`src/rtl/mem_arb64.sv`:
```
// Round-robin arbiter that shares one 64-bit Avalon master port between requesters A and B.
// A watchdog aborts transfers that the slave never accepts.
module mem_arb64 #(
    parameter int TIMEOUT = 1023
) (
    input  logic        clk,
    input  logic        reset,
    input  logic [31:0] a_address,
    input  logic        a_read,
    input  logic        a_write,
    input  logic [63:0] a_writedata,
    output logic [63:0] a_readdata,
    output logic        a_waitrequest,
    input  logic [31:0] b_address,
    input  logic        b_read,
    input  logic        b_write,
    input  logic [63:0] b_writedata,
    output logic [63:0] b_readdata,
    output logic        b_waitrequest,
    output logic [31:0] m_address,
    output logic        m_read,
    output logic        m_write,
    output logic [63:0] m_writedata,
    input  logic [63:0] m_readdata,
    input  logic        m_waitrequest,
    output logic        owner,
    output logic        timeout_err,
    input  logic        err_clr
);

    // A zero-width counter is illegal, so a disabled watchdog still keeps one bit.
    localparam int CW = (TIMEOUT > 0) ? $clog2(TIMEOUT + 1) : 1;
    localparam logic [CW-1:0] WD_MAX   = '1;
    localparam logic [CW-1:0] WD_LIMIT = CW'(TIMEOUT);

    typedef enum logic [1:0] {
        IDLE,
        BUSY,
        DONE
    } state_t;

    state_t        state;
    state_t        state_next;
    logic [CW-1:0] wd_cnt;
    logic [CW-1:0] wd_inc;
    logic          last;
    logic          a_req;
    logic          b_req;
    logic          grant_b;
    logic          accept;
    logic          expire;
    logic [31:0]   win_address;
    logic [63:0]   win_writedata;
    logic          win_read;
    logic          win_write;

    assign a_req = a_read | a_write;
    assign b_req = b_read | b_write;

    // The completion cycle is the only one in which the owner's stall is released.
    assign a_waitrequest = a_req & ~(state == DONE && owner == 1'b0);
    assign b_waitrequest = b_req & ~(state == DONE && owner == 1'b1);

    always_comb begin
        grant_b       = b_req & (~a_req | ~last);
        win_address   = grant_b ? b_address : a_address;
        win_writedata = grant_b ? b_writedata : a_writedata;
        win_read      = grant_b ? b_read : a_read;
        win_write     = grant_b ? b_write : a_write;
        wd_inc        = (wd_cnt == WD_MAX) ? wd_cnt : wd_cnt + CW'(1);
        accept        = (m_read | m_write) & ~m_waitrequest;
        expire        = (TIMEOUT != 0) && (wd_inc == WD_LIMIT) && !accept;
    end

    always_ff @(posedge clk or negedge reset) begin
        if (!reset) begin
            state <= IDLE;
        end else begin
            state <= state_next;
        end
    end

    always_comb begin
        state_next = state;
        case (state)
            IDLE:    if (a_req | b_req) state_next = BUSY;
            BUSY:    if (accept | expire) state_next = DONE;
            DONE:    state_next = IDLE;
            default: state_next = IDLE;
        endcase
    end

    // Master-side command registers, ownership and the watchdog counter.
    always_ff @(posedge clk or negedge reset) begin
        if (!reset) begin
            m_address   <= '0;
            m_writedata <= '0;
            m_read      <= 1'b0;
            m_write     <= 1'b0;
            owner       <= 1'b0;
            last        <= 1'b1;
            wd_cnt      <= '0;
        end else begin
            case (state)
                IDLE: begin
                    if (a_req | b_req) begin
                        m_address   <= win_address;
                        m_writedata <= win_writedata;
                        m_write     <= win_write;
                        m_read      <= win_read & ~win_write;
                        owner       <= grant_b;
                        last        <= grant_b;
                        wd_cnt      <= '0;
                    end
                end
                BUSY: begin
                    if (accept || expire) begin
                        m_read  <= 1'b0;
                        m_write <= 1'b0;
                    end
                    if (!accept) begin
                        wd_cnt <= wd_inc;
                    end
                end
                DONE: begin
                    wd_cnt <= '0;
                end
                default: begin
                    m_read  <= 1'b0;
                    m_write <= 1'b0;
                end
            endcase
        end
    end

    // An aborted read returns zero so the owner never sees stale slave data.
    always_ff @(posedge clk or negedge reset) begin
        if (!reset) begin
            a_readdata <= '0;
            b_readdata <= '0;
        end else if (state == BUSY && m_read && (accept || expire)) begin
            if (owner) begin
                b_readdata <= accept ? m_readdata : '0;
            end else begin
                a_readdata <= accept ? m_readdata : '0;
            end
        end
    end

    always_ff @(posedge clk or negedge reset) begin
        if (!reset) begin
            timeout_err <= 1'b0;
        end else if (state == BUSY && expire) begin
            timeout_err <= 1'b1;
        end else if (err_clr) begin
            timeout_err <= 1'b0;
        end
    end

endmodule

```
`config.mk`:
```
export PLATFORM = ihp-sg13g2
export DESIGN_NAME = mem_arb64
export DESIGN_NICKNAME = d
export VERILOG_FILES = /design/src/rtl/mem_arb64.sv
export SDC_FILE = /design/constraint.sdc
export NUM_CORES = 1
export LEC_CHECK = 0
export BUFFER_PORTS_ARGS = -buffer_cell sg13g2_buf_2
export CAP_MARGIN = 20
export CORE_MARGIN = 24
export CORE_UTILIZATION = 40
export DETAILED_ROUTE_END_ITERATION = 7
export PLACE_DENSITY_LB_ADDON = 0.15
export SLEW_MARGIN = 30
export SYNTH_ARGS = -nofsm -noshare
export SYNTH_HDL_FRONTEND = slang
export SYNTH_SLANG_ARGS = --single-unit
```
`constraint.sdc`:
```
create_clock -name clk -period 1.37 [get_ports clk]
set_input_delay 0.274 -clock clk [delete_from_list [all_inputs] [get_ports clk]]
set_output_delay 0.274 -clock clk [all_outputs]
set_load 0.01 [all_outputs]
```
`ihp-sg13g2_excerpts/config.mk`:
```
# Some lines of ihp-sg13g2/config.mk
# The design's config.mk overrides what is set with ?=.
export DONT_USE_CELLS += \
sg13g2_lgcp_1 \
sg13g2_sighold \
sg13g2_slgcp_1 \
sg13g2_dfrbp_2
export IO_PLACER_V ?= Metal2
export IO_PLACER_H ?= Metal3
export CORE_MARGIN ?= 17.5
export PLACE_DENSITY ?= 0.65
export MIN_ROUTING_LAYER    ?= Metal2
export MAX_ROUTING_LAYER    ?= Metal5
```
`ihp-sg13g2_excerpts/tech.lef`:
```
# Some lines of ihp-sg13g2/lef/sg13g2_tech.lef
LAYER Metal2
  TYPE ROUTING ;
  DIRECTION VERTICAL ;
  PITCH 0.48 ;
  WIDTH 0.20 ;
END Metal2
LAYER Metal3
  TYPE ROUTING ;
  DIRECTION HORIZONTAL ;
  PITCH 0.42 ;
  WIDTH 0.20 ;
END Metal3
LAYER Metal4
  TYPE ROUTING ;
  DIRECTION VERTICAL ;
  PITCH 0.48 ;
  WIDTH 0.20 ;
END Metal4
LAYER Metal5
  TYPE ROUTING ;
  DIRECTION HORIZONTAL ;
  PITCH 0.42 ;
  WIDTH 0.20 ;
END Metal5
# Some lines of ihp-sg13g2/lef/sg13g2_stdcell.lef
SITE CoreSite
  CLASS CORE ;
  SIZE 0.48 BY 3.78 ;
END CoreSite
```
`ihp-sg13g2_excerpts/setRC.tcl`:
```
# Some lines of ihp-sg13g2/setRC.tcl
# Resistance in kohm and capacitance in pF, per um of wire. Final timing uses extracted values instead.
set_layer_rc -layer Metal2 -resistance 2.53519E-03 -capacitance 1.69121E-04
set_layer_rc -layer Metal3 -resistance 1.54329E-03 -capacitance 1.82832E-04
set_layer_rc -layer Metal4 -resistance 6.31424E-04 -capacitance 1.66454E-04
set_layer_rc -layer Metal5 -resistance 6.84051E-04 -capacitance 8.57431E-05
set_wire_rc -signal -resistance 2.07259E-03 -capacitance 1.73072E-04
set_wire_rc -clock -resistance 2.48603E-03 -capacitance 1.44812E-04
```
`ihp-sg13g2_excerpts/cells.lib`:
```
/* An excerpt, not the whole library; the values are those that the flow read. It holds, for a
   selection of cell families, the type with the most total area after synthesis of run 1. It also
   covers part of the worst setup path after layout of run 1. Some of that path's arcs have their
   delay table, in full. The other tables are samples, cut to their first index points. Everything
   else is left out. */
/* ihp-sg13g2/lib/sg13g2_stdcell_typ_1p20V_25C.lib */
library (sg13g2_stdcell_typ_1p20V_25C) {
  delay_model : table_lookup;
  capacitive_load_unit (1,pf);
  leakage_power_unit : "1pW";
  time_unit : "1ns";
  voltage_unit : "1V";
  nom_temperature : 25;
  nom_voltage : 1.2;
  operating_conditions (sg13g2_stdcell_typ_1p20V_25C) {
    process : 1;
    temperature : 25;
    voltage : 1.2;
  }
  power_lut_template (POWER_7x7ds1) {
    variable_1 : input_transition_time;
    variable_2 : total_output_net_capacitance;
  }
  lu_table_template (TIMING_DELAY_7x7ds1) {
    variable_1 : input_net_transition;
    variable_2 : total_output_net_capacitance;
  }
  power_lut_template (passive_POWER_7x1ds1) {
    variable_1 : input_transition_time;
  }
  cell (sg13g2_a21o_1) {
    area : 12.7008;
    cell_leakage_power : 158.296;
    pin (X) {
      direction : "output";
      function : "((A1*A2)+B1)";
      max_capacitance : 0.3;
      internal_power () {
        related_pin : "B1";
        rise_power (POWER_7x7ds1) {
          index_1 ("0.0186, 0.0966");
          index_2 ("0.001, 0.0234");
          values ( \
            "0.0061412, 0.0065501", \
            "0.00579136, 0.00613839" \
          );
        }
      }
    }
    pin (A1) {
      direction : "input";
      capacitance : 0.00271758;
    }
    pin (A2) {
      direction : "input";
      capacitance : 0.00280734;
    }
    pin (B1) {
      direction : "input";
      capacitance : 0.00263163;
    }
  }
  cell (sg13g2_buf_2) {
    area : 9.072;
    pin (X) {
      direction : "output";
      function : "A";
      max_capacitance : 0.6;
      timing () {
        related_pin : "A";
        timing_sense : positive_unate;
        timing_type : combinational;
        cell_rise (TIMING_DELAY_7x7ds1) {
          index_1 ("0.0186, 0.0966, 0.174, 0.3294, 0.6408, 1.263, 2.5074");
          index_2 ("0.001, 0.0468, 0.078, 0.1296, 0.216, 0.36, 0.6");
          values ( \
            "0.0560683, 0.126202, 0.169967, 0.241918, 0.362315, 0.562233, 0.895548", \
            "0.0935084, 0.164723, 0.20844, 0.280341, 0.400506, 0.601202, 0.934418", \
            "0.117733, 0.190429, 0.234213, 0.306203, 0.42641, 0.626761, 0.960431", \
            "0.152792, 0.229717, 0.272788, 0.344359, 0.46425, 0.664215, 0.997503", \
            "0.200937, 0.287749, 0.330368, 0.401223, 0.520785, 0.719891, 1.05289", \
            "0.26609, 0.368462, 0.411913, 0.48229, 0.601108, 0.800279, 1.13212", \
            "0.354724, 0.48041, 0.528316, 0.600564, 0.719995, 0.917843, 1.24889" \
          );
        }
      }
    }
    pin (A) {
      direction : "input";
      capacitance : 0.00261926;
    }
  }
  cell (sg13g2_dfrbpq_1) {
    area : 48.9888;
    cell_leakage_power : 510.516;
    pin (Q) {
      direction : "output";
      function : "IQ";
      max_capacitance : 0.3;
      timing () {
        related_pin : "CLK";
        timing_sense : non_unate;
        timing_type : rising_edge;
        cell_fall (TIMING_DELAY_7x7ds1) {
          index_1 ("0.0186, 0.0966, 0.174, 0.3294, 0.6408, 1.263, 2.5074");
          index_2 ("0.001, 0.0234, 0.039, 0.0648, 0.108, 0.18, 0.3");
          values ( \
            "0.154285, 0.209118, 0.243731, 0.300859, 0.396453, 0.555453, 0.820278", \
            "0.191894, 0.246853, 0.281603, 0.338701, 0.434144, 0.593605, 0.857955", \
            "0.217177, 0.272107, 0.306819, 0.363899, 0.459339, 0.618299, 0.883161", \
            "0.253708, 0.308658, 0.343414, 0.400468, 0.495945, 0.654813, 0.919667", \
            "0.304544, 0.359502, 0.394272, 0.451322, 0.546755, 0.705678, 0.97054", \
            "0.373717, 0.428682, 0.463415, 0.520528, 0.615938, 0.774976, 1.03977", \
            "0.460282, 0.51517, 0.549932, 0.607023, 0.702482, 0.861511, 1.12629" \
          );
        }
      }
    }
    pin (CLK) {
      direction : "input";
      capacitance : 0.00276968;
      internal_power () {
        rise_power (passive_POWER_7x1ds1) {
          index_1 ("0.0186, 0.0966, 0.174");
          values ( \
            "0.0110468, 0.0106605, 0.0106869" \
          );
        }
      }
    }
    pin (D) {
      direction : "input";
      capacitance : 0.00141962;
    }
    pin (RESET_B) {
      direction : "input";
      capacitance : 0.00508666;
    }
    ff (IQ,IQN) {
      clear : "RESET_B'";
      clocked_on : "CLK";
      next_state : "D";
    }
  }
  cell (sg13g2_nand2_1) {
    area : 7.2576;
    cell_leakage_power : 81.2456;
    pin (Y) {
      direction : "output";
      function : "!(A*B)";
      max_capacitance : 0.3;
    }
    pin (A) {
      direction : "input";
      capacitance : 0.00288593;
    }
    pin (B) {
      direction : "input";
      capacitance : 0.00297812;
    }
  }
  cell (sg13g2_nor2_1) {
    area : 7.2576;
    pin (Y) {
      direction : "output";
      function : "!(A+B)";
      max_capacitance : 0.3;
      timing () {
        related_pin : "A";
        timing_sense : negative_unate;
        timing_type : combinational;
        cell_rise (TIMING_DELAY_7x7ds1) {
          index_1 ("0.0186, 0.0966, 0.174, 0.3294, 0.6408, 1.263, 2.5074");
          index_2 ("0.001, 0.0234, 0.039, 0.0648, 0.108, 0.18, 0.3");
          values ( \
            "0.0419479, 0.172917, 0.262696, 0.410879, 0.65908, 1.07259, 1.76256", \
            "0.0656106, 0.20404, 0.294121, 0.442904, 0.691418, 1.10509, 1.79543", \
            "0.078468, 0.231196, 0.322426, 0.471306, 0.720053, 1.13415, 1.82326", \
            "0.0942048, 0.278964, 0.376611, 0.528871, 0.778382, 1.19248, 1.88214", \
            "0.113173, 0.354733, 0.468592, 0.635964, 0.89528, 1.31255, 2.0027", \
            "0.138483, 0.462657, 0.607311, 0.806095, 1.09842, 1.54006, 2.23976", \
            "0.171975, 0.607649, 0.801928, 1.06065, 1.41535, 1.92632, 2.68189" \
          );
        }
      }
    }
    pin (A) {
      direction : "input";
      capacitance : 0.00304068;
    }
    pin (B) {
      direction : "input";
      capacitance : 0.00291906;
    }
  }
}
```
# The excerpt's cells in the synthesized netlist of run 1
[synth_cell_usage]
columns = ["lib_cell", "count", "total_area_um2"]
rows = [
  ["dfrbpq_1", 241, 11806.3],
  ["a21o_1", 133, 1689.2],
  ["nand2_1", 197, 1429.7],
  ["buf_2", 20, 181.4],
  ["nor2_1", 10, 72.6],
  ["types not in the excerpt (21)", 346, 3648.7],
  ["total", 947, 18828.0],
]

# Cell delays on the worst setup path of the routed design of run 1
# With extracted wires. A load is pins plus wire; the timer also models wire resistance, so a delay can differ from the table's value at that load.
[layout_launch]
kind = "register to register"
launch_clk_at_ns = 0.2825
[layout_arcs]
columns = ["lib_cell", "pins", "edge_in_out", "wire_delay_in_ns", "in_slew_ns", "load_cap_pF", "arc_delay_ns"]
rows = [
  ["dfrbpq_1", "CLK to Q", "rise to fall", 0.0000, 0.0252, 0.0077, 0.1739],
  ["buf_1", "A to X", "fall to fall", 0.0001, 0.0327, 0.0221, 0.1108],
  ["nor2_1", "A to Y", "fall to rise", 0.0001, 0.0764, 0.0216, 0.1849],
  ["and3_2", "A to X", "rise to rise", 0.0005, 0.1951, 0.0416, 0.2604],
  ["buf_2", "A to X", "rise to rise", 0.0006, 0.1122, 0.0344, 0.1501],
  ["buf_1", "A to X", "rise to rise", 0.0008, 0.0807, 0.0358, 0.1765],
  ["nand2_1", "B to Y", "rise to fall", 0.0003, 0.1512, 0.0058, 0.0948],
  ["nand2_1", "A to Y", "fall to rise", 0.0001, 0.0578, 0.0027, 0.0389],
]
[layout_path_end]
arrival_time_ns = 1.4753
t_required_ns = 1.5373
setup_slack_ns = 0.0620

==> reports/metrics.cfg, run 1 <==
[outcome]
status=complete, no violations

[synth]
synth_cells=947
synth.avg_cell_area_um2=19.9
synth_warnings=1
ys_ff_latch=241
ys.flop_type=dfrbpq_1
ys_seq_area_share_pct=62.7
ys_types=26
netlist_area_um2=18800
syn-num-nets=1211

[place]
place_inst=1531
io_buffers=493
dp_hpwl_um=45700
placed_area_um2=23900
pre_cts_slack_ns=0.0324
routabilityCongestion=0.604

[clock_network]
cts_hold_buf=0
root_buffer=buf_8
cts_buffers=40
cts_sinks=241
clk_latency_ns=0.29
htree_levels=3
cts.path.max_buffers=3
clk_pin_slew_worst_paths_ns=0.03
cts_tree=built

[timing]
fin_crit_ns=1.31
slew_headroom_pct=90.7
hold_violations=0
drv_fanout=0
worst_pin_slew_ns=0.233
rsz0062_at_grt=yes
slew_viol_final=0
report.final.setup_viol=0
max_freq_mhz=765
fin_crit_sh_pct=95.5
fin_ws_ns=0.0620
fin_skew_ns=0.00600

[route]
drc=0
routed_wl_um=55000
via_count=9219
drt_iter0_drc=511
viasPerCell=5.85
detail_route.wl_per_cell_um=34.9
drt_first_pass_iters=4
drt.antenna.violating_nets=0

[final_layout]
nets=1838
final_cells=1575
fin_area_um2=25700
fin_util_pct=55.9
n_fill_cell=2496
syn_to_final_growth_pct=36.3
drive_gt1_share_pct=38.7
area.sequential_um2=11800
multiInputGateArea_um2=6070
antenna_cells=0

[flow_run]
drv_cap=0

[floorplan]
die_w_um=265
tap_cells=0
die_area_um2=70200
die_y_um=265
initial_utilization_pct=41.0
coreArea_um2=45900
rows=56
io_pins=494

[setup_path]
worstSetupStartpointType=flip-flop
worstPathRequired_ns=1.54
slowest_delay_ns=0.26
critPathMaxFanout=8
crit_arrival_ns=1.48
slowest_stage=and3_2
endpoint_kind=flip-flop
crit_type=reg -> reg
path_cells=buf_1 > nor2_1 > and3_2 > buf_2 > buf_1 > nand2_1 > nand2_1

[grt]
grt_antenna_before_repair=0
grt_max_degree=9
grt-ovfl-total=0
grt_pass1_vias=9853
grt_usage_pct=9.90
grt_pass1_wl_um=78100

[worst_hold_path]
hold_class=in -> reg

[power]
max-vdd-ir-drop_v=0.0219
p_leak_nw=1460
p_per_area_nw_per_um2=1140
p_total_mw=29.2

-- layout by cell type (no fill, tap or decap), types with 13 or more instances in the layout --
master	count
a22oi_1	98
buf_16	33
buf_8	25
buf_2	541
buf_1	87
nand2_1	197
and2_1	131
inv_1	13
a21o_1	133
dfrbpq_1	241
-- synthesized netlist by cell type, drive strengths merged (5+ instances only) --
library cell	instances	share of area, %
a22oi	98	5.6
o21ai	9	0.43
dfrbpq	241	63
inv	12	0.35
nor2	10	0.39
a221oi	8	0.62
a21o	133	9.0
buf	66	4.7
nor3	8	0.42
and2	131	6.3
a21oi	12	0.58
nand2	197	7.6
nand3	5	0.24
-- logic make-up after synthesis --
family	after synthesis	share of synthesized area, %
AO/OA/AOI/OAI	260	16.2
buffers and inverters	78	5.07
flip-flops	241	62.7
AND/OR/NAND/NOR	368	16.0
-- registers in the layout, summed over array words and instances (netlist names), 2 cells and up --
name / flops
m_writedata: 64
a_readdata: 64
b_readdata: 64
wd_cnt: 10
m_address: 32
state: 2
-- worst max-delay path: cells and delay by family (launching register included) --
family / cells / cell delay (ns)
and+or+nand+nor: 4 / 0.57
buffers and inverters: 3 / 0.44
DFF: 1 / 0.17
-- power breakdown --
group          switching [mW]  total, mW  internal [mW]
Clock                    2.07       6.05           3.98
Sequential               1.12       15.2           14.1
Combinational            4.06       7.91           3.85
-- repair_timing --
action | CTS | global route
setup endpoints to repair | 0 | 141
gates resized for setup | 0 | 3
setup buffers | 0 | 1
-- layout make-up --
type | instances | area share (%)
Clock buffer | 42 | 6.66
Clock inverter | 1 | 0.0212
Inverter | 12 | 0.254
Multi-Input combinational cell | 628 | 23.6
Sequential cell | 241 | 46.0
Timing Repair Buffer | 651 | 23.4
-- per-stage QoR --
step	TNS [ns]	hold WS [ns]
6_report	0	0.143
5_1_grt	-1.19	0.101
4_1_cts	0	0.113
3_5_place_dp	0	0.296
3_3_place_gp	0	0.295
2_1_floorplan	0	0.277
-- final timing paths --
path                            startpoint              end  slack (ns)  depth (start not counted)
max in group asynchronous            reset  m_writedata[32]        0.66                          4
min in group asynchronous            reset  m_writedata[24]        0.24                          1
setup reg to reg                  state[0]  m_writedata[11]        0.06                          7
hold / removal             a_writedata[61]  m_writedata[61]        0.14                          3
hold reg to reg                  wd_cnt[5]        wd_cnt[5]        0.30                          2
setup / recovery                  state[0]  m_writedata[11]        0.06                          7
-- layer usage --
layer / vias up / wire [µm] / global-route usage, %
Metal2: 4389 / 29100 / 24.5
Metal5: - / 0 / 0
Metal4: 0 / 979 / 0.0433
Metal1: 4691 / - / -
Metal3: 139 / 24900 / 15.9
(Power assumes the default switching activity.)
==> run 2: changes to the inputs <==
Settings changed: CORE_UTILIZATION 40 to 49.
==> reports/metrics.cfg, run 2 (synthesized netlist as in run 1, its figures left out) <==
[floorplan]
die_w_um=244  ; -7.9%
coreArea_um2=37800  ; -18%
initial_utilization_pct=49.9  ; +8.9 points
io_pins=494  ; unchanged
rows=51  ; -8.9%
die_area_um2=59600  ; -15%
die_y_um=244  ; -7.9%
tap_cells=0  ; unchanged

[clock_network]
cts_buffers=40  ; unchanged
clk_latency_ns=0.29  ; about the same
root_buffer=buf_8
cts_hold_buf=0  ; unchanged
cts.path.max_buffers=3  ; unchanged
cts_sinks=241  ; unchanged
cts_tree=built
clk_pin_slew_worst_paths_ns=0.03  ; about the same
htree_levels=3  ; unchanged

[power]
p_int_mw=22.0  ; +0.37%
p_total_mw=29.3  ; +0.23%
p_comb_share_pct=27.1  ; about the same
p_leak_nw=959  ; -34%
p_per_area_nw_per_um2=1140  ; about the same
power.switching_mw=7.24  ; -0.19%
max-vdd-ir-drop_v=0.0249  ; +14%
power_frac_seq_pct=52.2  ; about the same
swShare_pct=24.7  ; -0.10 points
p_clk_share_pct=20.7  ; about the same

[place]
routabilityCongestion=0.623  ; +3.0%
io_buffers=493  ; unchanged
pre_cts_slack_ns=0.0316  ; -0.000790 ns
dp_hpwl_um=45100  ; -1.3%
place_inst=1538  ; +0.46%

[grt]
grt-ovfl-total=0  ; unchanged
grt_usage_pct=11.6  ; +1.7 points
grt_antenna_before_repair=0  ; unchanged
grt_max_degree=9  ; unchanged
grt_pass1_vias=9876  ; +0.23%
grt_pass1_wl_um=76800  ; -1.6%

[route]
drc=0  ; unchanged
via_count=9254  ; +0.38%
routed_wl_um=54100  ; -1.6%
routed-wl-metal4_um=1720  ; +76%
wl_metal2_um=27000  ; -7.2%
detail_route.wl_per_cell_um=34.2  ; -2.1%
viasPerCell=5.85  ; -0.13%
drt_first_pass_iters=4  ; unchanged
drt.antenna.violating_nets=0  ; unchanged
drt_iter0_drc=634  ; +24%
wl_metal3_um=25400  ; +1.9%

[timing]
slew_headroom_pct=86.7  ; -4.0 points
fin_skew_ns=0.00400  ; -0.00201 ns
fin_crit_sh_pct=93.6  ; -1.8 points
hold_violations=0  ; unchanged
slew_viol_final=0  ; unchanged
worst_pin_slew_ns=0.333  ; +0.0993 ns
fin_crit_ns=1.28  ; -0.0252 ns
report.final.setup_viol=0  ; unchanged
drv_fanout=0  ; unchanged
max_freq_mhz=780  ; +2.0%
fin_ws_ns=0.0872  ; +0.0252 ns

[final_layout]
reg_top3=a_readdata x64, b_readdata x64, m_writedata x64
drive_gt1_share_pct=37.5  ; -1.1 points
n_fill_cell=1769  ; -29%
final_cells=1583  ; +0.51%
final_common_cell=buf_2
syn_to_final_growth_pct=36.7
antenna_cells=0  ; unchanged
nets=1846  ; +0.44%
layout_common_cells=524 x buf_2, 241 x dfrbpq_1, 197 x nand2_1
fin_util_pct=68.2  ; +12 points

[setup_path]
worstSetupStartpointType=flip-flop
r2r_cells=6  ; -1
timing.rr.start=wd_cnt[8]
critPathMaxFanout=8  ; unchanged
crit_start=wd_cnt[8]
crit_type=reg -> reg
r2r_slack_ns=0.09  ; +0.03 ns
crit_path_end=a_readdata[7]
worstPathRequired_ns=1.54  ; about the same
crit_arrival_ns=1.45  ; -0.03 ns
endpoint_kind=flip-flop
timing.rr.end=a_readdata[7]

[outcome]
status=complete, no violations

[worst_hold_path]
hold_class=in -> reg

[flow_run]
drv_cap=0  ; unchanged

run 2: changes by cell type in the layout (fill, tap and decap cells not counted), sizes merged:
cell / previous run / this run
buf: 693 / 701
run 2: cell type report:
class	instances	area (µm²)	share of cell area, %
Timing Repair Buffer	659	6080	23.6
Clock inverter	1	5.44	0.0211
Inverter	12	65.3	0.254
Sequential cell	241	11800	45.8
Multi-Input combinational cell	628	6090	23.6
Clock buffer	42	1710	6.64
run 2: metrics by stage:
stage | TNS (ns) | hold WS, ns | instance area (µm²)
2_1_floorplan | 0 | 0.277 | 18800
3_3_place_gp | 0 | 0.292 | 24000
3_5_place_dp | 0 | 0.301 | 24000
4_1_cts | 0 | 0.112 | 25700
5_1_grt | -0.0252 | 0.0990 | 25800
6_report | 0 | 0.140 | 25800
run 2: what timing repair did:
action                                  in CTS  in global routing
endpoints found under the setup margin       0                 39
gates resized for setup                      0                  3
setup buffers                                0                  2
run 2: metal layers:
metal	part of all wire, %	vias to the layer above	GRT usage [%]
Metal5	0	-	0
Metal4	3.2	0	0.301
Metal3	47	206	19.4
Metal2	50	4326	27.4
Metal1	-	4722	-
run 2: worst min path at each step:
stage	start	to	slack, ns	cells after the start
finish	a_address[10]	m_address[10]	0.14	3
CTS	a_address[10]	m_address[10]	0.11	3
floorplan	wd_cnt[5]	wd_cnt[5]	0.28	2
global route	a_writedata[45]	m_writedata[45]	0.1	3
global placement	wd_cnt[5]	wd_cnt[5]	0.29	2
detailed placement	a_readdata[33]	a_readdata[33]	0.30	1
run 2: worst max-delay path, stage by stage, from the launching register on:
cell	delay, ns
dfrbpq_1	0.22
nand4_1	0.17
nor3_2	0.18
o21ai_1	0.15
buf_2	0.16
buf_1	0.16
a21o_1	0.14
run 2: power by group through the flow:
stage / sequential (mW) / combinational (mW) / clock, mW
detailed placement: 15.3 / 8.04 / 0
global placement: 15.3 / 7.86 / 0
CTS: 15.3 / 8.03 / 6.08
finish: 15.3 / 7.94 / 6.05
floorplan: 15.7 / 3.20 / 0
global route: 15.5 / 8.66 / 6.36
==> run 3: changes to the inputs <==
Settings changed: CORE_UTILIZATION 49 to 50, CTS_BUF_LIST from default to sg13g2_buf_8.
==> reports/metrics.cfg, run 3 (synthesized netlist as in run 1, its figures left out) <==
[setup_path]
r2r_cells=8  ; +2
worstSetupStartpointType=flip-flop
critPathMaxFanout=8  ; unchanged
endpoint_kind=flip-flop
worstPathRequired_ns=1.52  ; -0.02 ns
crit_type=reg -> reg
crit_arrival_ns=1.41  ; -0.04 ns

[floorplan]
rows=50  ; -2.0%
die_area_um2=58600  ; -1.6%
initial_utilization_pct=51.4  ; +1.5 points
die_y_um=242  ; -0.81%
coreArea_um2=36700  ; -2.9%
tap_cells=0  ; unchanged
io_pins=494  ; unchanged
die_w_um=242  ; -0.81%

[worst_hold_path]
hold_class=in -> reg
hold-path-cell-count=3  ; unchanged

[clock_network]
root_buffer=buf_8
cts.path.max_buffers=3  ; unchanged
clk_latency_ns=0.28  ; about the same
cts_hold_buf=0  ; unchanged
cts_tree=built
htree_levels=3  ; unchanged
cts_buffers=40  ; unchanged
clk_pin_slew_worst_paths_ns=0.03  ; about the same
cts_sinks=241  ; unchanged

[grt]
grt_antenna_before_repair=0  ; unchanged
grt_max_degree=9  ; unchanged
grt_pass1_vias=9834  ; -0.43%
grt_pass1_wl_um=77200  ; +0.46%
grt-ovfl-total=0  ; unchanged
grt_usage_pct=11.8  ; +0.24 points

[final_layout]
nets=1838  ; -0.43%
syn_to_final_growth_pct=32.4
reg_top3=a_readdata x64, b_readdata x64, m_writedata x64
antenna_cells=0  ; unchanged
final_common_cell=buf_2
drive_gt1_share_pct=37.8  ; +0.32 points
layout_common_cells=527 x buf_2, 241 x dfrbpq_1, 197 x nand2_1

[timing]
slew_viol_final=0  ; unchanged
tns_ns=0  ; unchanged
worst_pin_slew_ns=0.245  ; -0.0875 ns
fin_crit_ns=1.26  ; -0.0267 ns
drv_fanout=0  ; unchanged
fin_skew_ns=0.0110  ; +0.00701 ns
rsz0062_at_grt=no
fin_crit_sh_pct=91.7  ; -1.9 points
hold_violations=0  ; unchanged
slew_headroom_pct=90.2  ; +3.5 points
max_freq_mhz=796  ; +2.1%
report.final.setup_viol=0  ; unchanged

[route]
via_count=9215  ; -0.42%
drt_iter0_drc=609  ; -3.9%
detail_route.wl_per_cell_um=34.5  ; +0.96%
drc=0  ; unchanged
routed_wl_um=54400  ; +0.45%
drt.antenna.violating_nets=0  ; unchanged
viasPerCell=5.85  ; about the same
drt_first_pass_iters=5  ; +1

[place]
io_buffers=493  ; unchanged
dp_hpwl_um=45700  ; +1.4%
routabilityCongestion=0.649  ; +4.3%

[power]
max-vdd-ir-drop_v=0.0441  ; +77%
p_per_area_nw_per_um2=1090  ; -3.9%
p_total_mw=27.2  ; -7.0%
p_leak_nw=917  ; -4.3%

[outcome]
status=complete, no violations

[flow_run]
drv_cap=0  ; unchanged

==> run 3: area by class of cell <==
| class | count | area (µm²) |
|---|---|---|
| Multi-Input combinational cell | 628 | 6080 |
| Timing Repair Buffer | 651 | 5990 |
| Fill cell | 1754 | 11700 |
| Inverter | 12 | 65.3 |
| Sequential cell | 241 | 11800 |
| Clock inverter | 2 | 23.6 |
| Clock buffer | 41 | 967 |
==> run 3: worst max-delay path, stage by stage (launching register included) <==
cell and delay (ns):
dfrbpq_1 0.17, buf_1 0.10, nor2_1 0.15, nand2b_1 0.17
buf_8 0.13, buf_1 0.12, buf_8 0.11, a22oi_1 0.10
nand2_1 0.08
==> run 3: what timing repair did <==
item,4_1_cts,5_1_grt
endpoints found under the setup margin,0,39
gates resized for setup,0,2
setup buffers,0,1
==> run 3: worst paths after layout <==
check,start,end,slack (ns)
worst max-delay path,state[1],m_writedata[48],0.11
worst min-delay path,a_writedata[40],m_writedata[40],0.15
worst max register to register,state[1],m_writedata[48],0.11
worst min register to register,a_readdata[48],a_readdata[48],0.31
max in group asynchronous,reset,b_readdata[35],0.59
min in group asynchronous,reset,a_readdata[48],0.37
==> run 3: through the flow <==
stage / worst slack, ns / hold slack [ns] / instance area (µm²) / utilization (%) / instances
3_5_place_dp: 0.0386 / 0.296 / 23900 / 65.3 / 1531
6_report: 0.114 / 0.154 / 24900 / 68.0 / 1575
2_1_floorplan: 0.232 / 0.277 / 18800 / - / 947
5_1_grt: 0.000466 / 0.120 / 24900 / 68.0 / 1575
4_1_cts: 0.0446 / 0.126 / 24900 / 68.0 / 1574
3_3_place_gp: 0.0582 / 0.290 / 23900 / 65.3 / 1531
==> run 3: power breakdown <==
group	total, mW	internal [mW]	switching (mW)
combinational	7.98	3.93	4.05
clock	3.99	2.22	1.77
sequential	15.2	14.1	1.15
total	27.2	20.2	6.97
==> run 3: routing by layer <==
metal   GRT usage, %  vias up  routed length (µm)
Metal2          28.7     4340               28100
Metal1             -     4706                   -
Metal3          19.1      167               24700
Metal5             0        -                   1
Metal4         0.453        2                1530
